File: config.mk
export PLATFORM = ihp-sg13g2
export DESIGN_NAME = booth_ctrl
export DESIGN_NICKNAME = d
export VERILOG_FILES = /design/src/rtl/booth_ctrl.sv
export SDC_FILE = /design/constraint.sdc
export NUM_CORES = 1
export LEC_CHECK = 0
export BUFFER_PORTS_ARGS = -buffer_cell sg13g2_buf_2
export CAP_MARGIN = 20
export CORE_AREA = 18 18 82 85
export CTS_CLUSTER_DIAMETER = 100
export CTS_CLUSTER_SIZE = 4
export DETAILED_ROUTE_END_ITERATION = 12
export DIE_AREA = 0 0 100 103
export SYNTH_ARGS = -nofsm -noshare
export SYNTH_HDL_FRONTEND = slang
export SYNTH_SLANG_ARGS = --single-unit
File: constraint.sdc
create_clock -name clk -period 0.85 [get_ports clk]
set_input_delay 0.17 -clock clk [delete_from_list [all_inputs] [get_ports clk]]
set_output_delay 0.17 -clock clk [all_outputs]
set_load 0.03 [all_outputs]
File: src/rtl/booth_ctrl.sv
// Radix-2 Booth multiplier control sequencer.
// Issues one-hot datapath strobes c0..c6 for a w-iteration multiply.
module booth_ctrl #(
    parameter int w  = 16,
    parameter int CW = $clog2(w)
) (
    input  logic          clk,
    input  logic          rst,
    input  logic          start,
    input  logic          q0,
    input  logic          q_1,
    output logic          c0,
    output logic          c1,
    output logic          c2,
    output logic          c3,
    output logic          c4,
    output logic          c5,
    output logic          c6,
    output logic          busy,
    output logic          done,
    output logic [CW-1:0] cnt
);

    typedef enum logic [3:0] {
        IDLE   = 4'd0,
        LOAD_M = 4'd1,
        LOAD_Q = 4'd2,
        TEST   = 4'd3,
        ADD    = 4'd4,
        SUB    = 4'd5,
        SHIFT  = 4'd6,
        OUT_A  = 4'd7,
        OUT_Q  = 4'd8,
        DONE   = 4'd9
    } state_t;

    localparam logic [CW-1:0] LAST = CW'(w - 1);

    state_t        state;
    state_t        state_nxt;
    logic [CW-1:0] cnt_nxt;

    // State and iteration counter registers; reset wins over everything.
    always_ff @(posedge clk) begin
        if (rst) begin
            state <= IDLE;
            cnt   <= '0;
        end else begin
            state <= state_nxt;
            cnt   <= cnt_nxt;
        end
    end

    // Next-state logic and Moore strobe decode from the registered state.
    always_comb begin
        state_nxt = IDLE;
        cnt_nxt   = cnt;
        c0        = 1'b0;
        c1        = 1'b0;
        c2        = 1'b0;
        c3        = 1'b0;
        c4        = 1'b0;
        c5        = 1'b0;
        c6        = 1'b0;
        busy      = 1'b1;
        done      = 1'b0;
        unique case (state)
            IDLE: begin
                busy      = 1'b0;
                state_nxt = start ? LOAD_M : IDLE;
            end
            LOAD_M: begin
                c0        = 1'b1;
                state_nxt = LOAD_Q;
            end
            LOAD_Q: begin
                c1        = 1'b1;
                cnt_nxt   = '0;
                state_nxt = TEST;
            end
            TEST: begin
                unique case ({q0, q_1})
                    2'b10:   state_nxt = SUB;
                    2'b01:   state_nxt = ADD;
                    default: state_nxt = SHIFT;
                endcase
            end
            ADD: begin
                c2        = 1'b1;
                state_nxt = SHIFT;
            end
            SUB: begin
                c3        = 1'b1;
                state_nxt = SHIFT;
            end
            SHIFT: begin
                c4 = 1'b1;
                if (cnt == LAST) begin
                    state_nxt = OUT_A;
                end else begin
                    cnt_nxt   = cnt + CW'(1);
                    state_nxt = TEST;
                end
            end
            OUT_A: begin
                c5        = 1'b1;
                state_nxt = OUT_Q;
            end
            OUT_Q: begin
                c6        = 1'b1;
                state_nxt = DONE;
            end
            DONE: begin
                done      = 1'b1;
                state_nxt = IDLE;
            end
            default: begin
                busy      = 1'b0;
                state_nxt = IDLE;
            end
        endcase
    end

endmodule

==> run metrics, run 1 <==
status finished with violations; failing checks setup timing; number of distinct library cells after synthesis 25; Avg WL per Cell 20.3 um; most common cell after layout, fill and taps aside buf_2; GRT Total Usage 0.0353; # clock sinks 8; net count reported at finish 130; fillcell total 267; Area contributors post-synth dfrbpq_1, a21oi_1, nor3_1, inv_1, nand2_1; largest net degree at the start of global routing 9; Final ANT Viol Nets 0; post-synth top area share 0.398; most frequent cells in the layout buf_2, buf_1, tiehi, buf_8; tapcell count 0; fin crit share 1.11; synthesized area 985 sq um; # Max-Cap Violations 0; slew margin rel. 0.944; share of cells above drive strength 1 0.455; Min-Delay Startpoint rst; DRT iter0 DRCs 40; PwrDens 708 nW/um^2; utilization after layout 0.393; Hold EP state[3]; Layout Cells excl Fill 123; yosys warns 1; Compound-Gate Fraction of Synth Area 0.144; Register Area 401 sq um; Pleak 163 nW; initial antenna violation count 0; clock tree buffer depth 2; CORE AREA 4070 sq um; mux cell area share after synthesis 0; fin area 1600 sq um; Post-route DRC 0; H-tree depth 1; Final setup violation count 13; Die Ht 103 um; Crit. Startpoint state[0]; worst hold stages 2; FMAX 1060 MHz; number of max-slew violations in the final report 0; critical path endpoint category output port; Area Overhead vs Synth 62.4%; vias in the first global route 652; Mean Syn Cell Area 14.1 sq um; die area 10300 sq um; RR Endpoint state[3]; num rows 17; Worst-path clk slew 0.05 ns; ant diodes 0; crit path cell chain buf_1 > nand2_2 > nor3_2 > buf_2; Detailed Route WL 2500 um; Root Buffer buf_2; CTS hold repair buffers 0; clock latency on the worst-skew pair 0.15 ns; Die Wd 100 um; number of max-fanout violations in the final report 0; xor-xnor portion of the synthesized cell area 0.0147; IO Pins 18; first drt pass iteration count 4; pre-CTS setup slack 0.0262 ns; RSZ-0062 raised after global routing true; CTS tree done; global-route wire length before repair 3990 um; final hold violation count 0; CP Data Arrival Time 0.77 ns; worst r2r path cells 7; Crit Path Class flip-flop to output port; hpwl dp 1630 um; vias per cell 5.31; top_reg_cell synth dfrbpq_1; Seq/Total Area, Yosys 0.398; simple-gate portion of the synthesized area 0.333; IO buf count 17; FF-to-FF setup slack -0.03 ns; Clock Skew 0.00230 ns; Worst path max stage delay 0.22 ns; Yosys top cell by area dfrbpq_1; Inst Count DP 101; worst path buffer plus inverter count 2; delay-heaviest family, CP flip-flops; area of the multi-input gates 568 sq um; Tmin final 0.943 ns; Required @ worst endpoint 0.68 ns; total CTS buffers 3; gr ovfl total 0; Final WS setup -0.0932 ns; Setup crit start kind flip-flop; hold crit path type input port to flip-flop; routability cong. 0.470; Area after DPL 1210 sq um; Power Total 1.13 mW; Starting Density 0.242; VDD IR max 7.11 mV; Max FO, Critical Path 7; worst slew pin tran 0.141 ns; vias post-DR 653; FF+latch count, synth 8; Syn Inst Count 70; RR Startpoint state[0]; slowest CP cell dfrbpq_2; largest family of logic cells by synthesized area simple AND/OR/NAND/NOR gates
## cells by family (layout without fill, tap and decap cells)
logic type      Yosys count  after routing
flops                     8              8
other cells               1              8
buf+inv                  12             58
compound gates           14             14
xor+xnor                  1              1
simple gates             34             34
## synth_stat cells, types with 2 or more instances
library cell and number:
nor4_1 3, nor3_1 6, dfrbpq_1 8, nand2_1 5, buf_4 2, o21ai_1 3, nor2_1 4, nand2b_1 2
inv_1 9, a21oi_1 8, or2_1 2, nor2b_1 3, or4_1 2, a221oi_1 2
## sequential cells by signal, summed over array words and instances (netlist names)
register / cells
cnt: 4
state: 4
## worst reg2reg max path: stages (launching register included)
cell and delay, ns:
dfrbpq_2 0.22, buf_2 0.09, nor3_2 0.10, nand2_2 0.09
buf_1 0.07, buf_2 0.07, buf_2 0.07, a21oi_2 0.06
## power breakdown
group	internal, mW	total (mW)	switching [mW]
registers	0.547	0.574	0.0267
clock network	0.0699	0.154	0.0842
logic	0.190	0.405	0.214
total	0.807	1.13	0.325
## area by class of cell
class	count	area share
Sequential cell	8	0.251
Inverter	9	0.0363
Multi-Input combinational cell	49	0.355
Tie cell	8	0.0363
Clock buffer	3	0.0170
Timing Repair Buffer	46	0.305
## routing by layer
metal	wire length, um	vias to the layer above	global-route usage
Metal1	-	345	-
Metal5	0	-	0
Metal2	1540	294	0.100
Metal4	76	0	0
Metal3	879	14	0.0464
## metrics by stage
| stage | hold WS (ns) | TNS, ns |
|---|---|---|
| 2_1_floorplan | 0.223 | -0.0778 |
| 3_3_place_gp | 0.325 | 0 |
| 3_5_place_dp | 0.328 | 0 |
| 4_1_cts | 0.183 | -0.586 |
| 5_1_grt | 0.184 | -1.57 |
| 6_report | 0.189 | -0.730 |
## worst max path at each step
stage              to  slack, ns  depth (start not counted)
3_3_place_gp       c5       0.03                          4
3_5_place_dp   cnt[2]       0.03                          3
6_report         done      -0.09                          4
2_1_floorplan      c0      -0.03                          3
5_1_grt            c6      -0.15                          5
4_1_cts            c6      -0.07                          5
## repair_timing
action / CTS / global route
gates resized for setup: 29 / 16
setup endpoints to repair: 9 / 16
pin swaps: 8 / 8
setup buffers: 15 / 5
Power figures use the tool's default switching activity.
==> run 2, diff against run 1 <==
--- a/config.mk
+++ b/config.mk
@@ -5,13 +5,14 @@
 export SDC_FILE = /design/constraint.sdc
 export NUM_CORES = 1
 export LEC_CHECK = 0
+export ABC_AREA = 1
 export BUFFER_PORTS_ARGS = -buffer_cell sg13g2_buf_2
 export CAP_MARGIN = 20
-export CORE_AREA = 18 18 82 85
+export CORE_AREA = 18 18 81 84
 export CTS_CLUSTER_DIAMETER = 100
 export CTS_CLUSTER_SIZE = 4
 export DETAILED_ROUTE_END_ITERATION = 12
-export DIE_AREA = 0 0 100 103
+export DIE_AREA = 0 0 99 102
 export SYNTH_ARGS = -nofsm -noshare
 export SYNTH_HDL_FRONTEND = slang
 export SYNTH_SLANG_ARGS = --single-unit
==> run 2 against run 1 <==
  * The flow still finishes with violations (setup timing)
  * Highest routed layer unchanged
  * Largest power group unchanged
  * Cell area fell by 0.34%
  * First-iteration DRC count fell by 18%
  * Count of clock-buffer cells in the layout did not move
  * Largest cell class unchanged
==> run metrics, run 2 <==
Detailed Route WL 2460 um; vias in the first global route 635; DRT iter0 DRCs 33; number of max-slew violations in the final report 0; CP most frequent cell nor2_2; vias post-DR 649; FF-to-FF setup slack -0.08 ns; Max FO, Critical Path 5; slowest CP cell dfrbpq_2; critical path endpoint category output port; # clock sinks 8; clock latency on the worst-skew pair 0.15 ns; wire length on Metal2 1320 um; Starting Density 0.239; Tmin final 0.968 ns; top_reg_cell synth dfrbpq_1; Syn Inst Count 78; # Max-Cap Violations 0; initial antenna violation count 0; hold crit path type input port to flip-flop; most frequent cells in the layout buf_2, buf_1, nor2_2, nor2_1, nand2_1; vias per cell 4.92; Stages on worst setup path 5; Yosys top cell by area dfrbpq_1; Area contributors post-synth dfrbpq_1, nor2_1, nand2_1, a21oi_1, inv_1; slew margin rel. 0.951; Die Wd 99 um; Post-synth top cells nor2_1, nand2_1, dfrbpq_1, inv_1, a21oi_1; number of max-fanout violations in the final report 0; Setup crit start kind flip-flop; WL Metal3 963 um; clock tree buffer depth 2; Min-Delay Startpoint rst; ant diodes 0; fin crit share 1.14; tapcell count 0; GRT Total Usage 0.0348; Required @ worst endpoint 0.68 ns; RSZ-0062 raised after global routing true; FF+latch count, synth 8; most common cell after layout, fill and taps aside buf_2; FMAX 1030 MHz; cell with the most instances after synthesis nor2_1; synthesized area 958 sq um; Avg WL per Cell 18.6 um; worst hold stages 4; H-tree depth 1; IO buf count 17; RR Endpoint cnt[0]; Worst-path clk slew 0.05 ns; die area 10100 sq um; utilization after layout 0.398; Clock Skew 0.000652 ns; num rows 17; Hold Worst Slack 0.209 ns; Seq/Total Area, Yosys 0.409; PwrDens 666 nW/um^2; Metal4 Routed Length 173 um; share of cells above drive strength 1 0.447; delay-heaviest family, CP simple AND/OR/NAND/NOR gates; post-synth top area share 0.409; CP Data Arrival Time 0.80 ns; largest net degree at the start of global routing 8; Die Ht 102 um; crit path cell chain buf_1 > nor2_2 > nand2_2 > nor2_2 > buf_8; number of distinct library cells after synthesis 18; routability cong. 0.454; Hold EP cnt[1]; worst path buffer plus inverter count 2; global-route wire length before repair 3760 um; CORE AREA 4010 sq um; first drt pass iteration count 4; Post-route DRC 0; total CTS buffers 3; Final setup violation count 13; Area Overhead vs Synth 66.5%; worst r2r path cells 9; Pleak 162 nW; Final ANT Viol Nets 0; RR Startpoint state[2]; Mean Syn Cell Area 12.3 sq um; worst slew pin tran 0.123 ns; yosys warns 1; Crit Path Class flip-flop to output port; failing checks setup timing; Root Buffer buf_2; VDD IR max 5.64 mV; Worst path max stage delay 0.21 ns; hpwl dp 1610 um; net count reported at finish 139; status finished with violations; Final WS setup -0.118 ns; CTS tree done; final hold violation count 0; IO Pins 18; Largest regs cnt: 4 flops, state: 4 flops; gr ovfl total 0
## run 2: cell count changes in the layout (fill, tap and decap cells not counted), sizes merged, moves of 2 or more
cell,before,now
nor2,4,22
nand2,5,17
a21oi,8,5
nand3,1,4
nor2b,4,1
nor3,6,3
a221oi,2,0
buf,49,47
nand2b,3,1
nor4,3,1
or4,2,0
## run 2: area by class of cell
| class | instances | area (sq um) |
|---|---|---|
| fillers | 250 | 2410 |
| multi-input cells | 59 | 559 |
| repair buffers | 44 | 477 |
| flip-flops and latches | 8 | 399 |
| inverters | 10 | 74.4 |
| tie cells | 8 | 58.1 |
| clock buffers | 3 | 27.2 |
## run 2: repair_timing
item,4_1_cts,5_1_grt
gates cloned,0,0
pin swaps,3,17
setup buffers,13,19
resized for setup,24,18
hold buffers,0,0
endpoints found under the setup margin,9,15
## run 2: where the power goes
| group | switching [mW] | total (mW) | internal, mW |
|---|---|---|---|
| clock | 0.0825 | 0.152 | 0.0698 |
| combinational | 0.180 | 0.334 | 0.154 |
| sequential | 0.0316 | 0.576 | 0.544 |
## run 2: worst max-delay path by stage
| stage | start | endpoint | slack (ns) |
|---|---|---|---|
| final | state[2] | c6 | -0.12 |
| after global routing | state[3] | c1 | -0.20 |
| after CTS | state[3] | c0 | -0.07 |
| after detailed placement | state[0] | state[0] | 0.02 |
| after global placement | state[2] | c2 | 0.01 |
| after floorplan | state[3] | c0 | -0.03 |
## run 2: layer usage
| metal | global-route usage | share of wire |
|---|---|---|
| Metal2 | 0.0917 | 0.54 |
| Metal3 | 0.0498 | 0.39 |
| Metal5 | 0 | 0 |
| Metal4 | 0.00235 | 0.070 |
## run 2: stage by stage
stage / TNS (ns) / power, mW / area [sq um] / setup slack (ns) / instances
floorplan: -0.0424 / 0.717 / 1020 / -0.0322 / 85
detailed placement: 0 / 0.783 / 1200 / 0.0219 / 106
global placement: 0 / 0.782 / 1200 / 0.0134 / 106
finish: -1.00 / 1.06 / 1590 / -0.118 / 132
CTS: -0.635 / 1.00 / 1440 / -0.0713 / 122
global route: -1.98 / 1.12 / 1590 / -0.197 / 132
## run 2: cells by family after synthesis
| family | count (synthesis) | share of synthesized area |
|---|---|---|
| buf+inv | 10 | 0.0758 |
| other cells | 1 | 0.00758 |
| xor+xnor | 1 | 0.0152 |
| flops | 8 | 0.409 |
| compound gates | 8 | 0.0758 |
| simple gates | 50 | 0.417 |
## run 2: worst reg2reg max path: stages, from the launching register on
cell and delay [ns]:
dfrbpq_2 0.22, nand2_2 0.07, buf_2 0.09, buf_1 0.07, nor2_2 0.08, buf_2 0.10
nand2_2 0.05, nand2_2 0.04, nand2_2 0.04, nor2b_1 0.06
==> run 3, diff against run 2 <==
--- a/config.mk
+++ b/config.mk
@@ -13,6 +13,7 @@
 export CTS_CLUSTER_SIZE = 4
 export DETAILED_ROUTE_END_ITERATION = 12
 export DIE_AREA = 0 0 99 102
+export RECOVER_POWER = 50
 export SYNTH_ARGS = -nofsm -noshare
 export SYNTH_HDL_FRONTEND = slang
 export SYNTH_SLANG_ARGS = --single-unit
==> run 3 against run 2 <==
  * The flow still finishes with violations (setup timing)
  * Highest routed layer unchanged
  * Cell area is 0.23% lower
  * Die area stayed put
  * Global-route usage stayed put
  * Fmax hardly changed
  * Clock skew hardly changed
  * First-iteration DRC count is 3.0% lower
  * Routed wire length stayed put
  * Critical path type unchanged
  * Register-to-register slack hardly changed
  * Non-clock buffer count stayed put
==> run metrics, run 3 (synthesized netlist as in run 2, its figures left out) <==
H-tree depth 1; DRT iter0 DRCs 32; largest net degree at the start of global routing 8; Starting Density 0.239; hold crit path type input port to flip-flop; ant diodes 0; Crit. Startpoint state[2]; Worst path max stage delay 0.21 ns; Worst-path clk slew 0.05 ns; clock tree buffer depth 2; critical path endpoint category output port; PwrDens 668 nW/um^2; tapcell count 0; fin crit share 1.14; Die Ht 102 um; vias post-DR 648; net count reported at finish 139; hpwl dp 1610 um; clock latency on the worst-skew pair 0.15 ns; most common cell after layout, fill and taps aside buf_2; initial antenna violation count 0; Sw Ratio 0.277; Avg WL per Cell 18.6 um; total CTS buffers 3; most frequent cells in the layout buf_2, buf_1, nor2_2, nor2_1, nand2_1; combinational power share 0.315; Post-route DRC 0; slew margin rel. 0.944; clock power share 0.143; Pleak 162 nW; Die Wd 99 um; CP Data Arrival Time 0.80 ns; GRT Total Usage 0.0348; VDD IR max 5.64 mV; Largest regs cnt: 4 flops, state: 4 flops; number of max-slew violations in the final report 0; number of max-fanout violations in the final report 0; CP most frequent cell nor2_2; # Max-Cap Violations 0; Flop pwr share 0.542; Required @ worst endpoint 0.68 ns; Hold Worst Slack 0.209 ns; Root Buffer buf_2; Crit Path Class flip-flop to output port; first drt pass iteration count 4; FMAX 1030 MHz; Final setup violation count 13; CORE AREA 4010 sq um; RSZ-0062 raised after global routing true; num rows 17; global-route wire length before repair 3760 um; gr ovfl total 0; RR Startpoint state[2]; CTS tree done; # clock sinks 8; IO buf count 17; slowest CP cell dfrbpq_2; IO Pins 18; Area Overhead vs Synth 66.1%; failing checks setup timing; worst slew pin tran 0.141 ns; vias per cell 4.91; status finished with violations; share of cells above drive strength 1 0.432; Power Total 1.06 mW; die area 10100 sq um; Min-Delay Startpoint rst; Final ANT Viol Nets 0; Clock Skew 0.000649 ns; Detailed Route WL 2460 um; routability cong. 0.454; Psw 0.294 mW; crit path cell chain buf_1 > nor2_2 > nand2_2 > nor2_2 > buf_8; final hold violation count 0; Final WS setup -0.117 ns; Setup crit start kind flip-flop; Tmin final 0.967 ns; Max FO, Critical Path 5; vias in the first global route 635; Pint 0.768 mW
## run 3: worst max-delay path: cells and delay by family (launching register included)
family,cells,cell delay (ns)
AND/OR/NAND/NOR,3,0.26
flip-flops,1,0.21
buffers and inverters,2,0.18
## run 3: stage by stage
stage | cells | setup slack [ns] | cell area [sq um] | utilization | TNS (ns)
after floorplan | 85 | -0.0322 | 1020 | - | -0.0424
after global placement | 106 | 0.0134 | 1200 | 0.300 | 0
after detailed placement | 106 | 0.0219 | 1200 | 0.300 | 0
after CTS | 122 | -0.0713 | 1440 | 0.359 | -0.635
after global routing | 132 | -0.197 | 1590 | 0.397 | -1.98
final | 132 | -0.117 | 1590 | 0.397 | -1.00
## run 3: timing repair
action | CTS | global route
hold buffers | 0 | 0
pin swaps | 3 | 17
gates resized for setup | 24 | 18
setup endpoints to repair | 9 | 15
setup buffers | 13 | 19
endpoints found under the hold margin | 0 | 0
gates cloned | 0 | 0
## run 3: per-layer routing
metal	up-vias	track usage	wire length (um)
Metal3	23	0.0498	966
Metal2	275	0.0917	1320
Metal4	0	0.00235	173
Metal5	-	0	0
Metal1	350	-	-
## run 3: power by group through the flow
stage               Sequential [mW]  Clock, mW  Combinational, mW
floorplan                     0.569          0              0.148
global placement              0.571          0              0.211
detailed placement            0.572          0              0.211
CTS                           0.575      0.159              0.269
global route                  0.576      0.180              0.367
finish                        0.576      0.152              0.334
## run 3: worst paths after layout
check / cells past startpoint / slack, ns / to
worst min-delay path: 4 / 0.21 / cnt[1]
worst max register to register: 9 / -0.08 / cnt[0]
worst max-delay path: 5 / -0.12 / c6
worst min register to register: 2 / 0.31 / cnt[1]
## run 3: layout make-up
type                       count  area, sq um
inverter                      10         74.4
tie                            8         58.1
sequential                     8          399
multi-input combinational     59          559
timing repair buffer          44          474
fill                         252         2420
clock buffer                   3         27.2
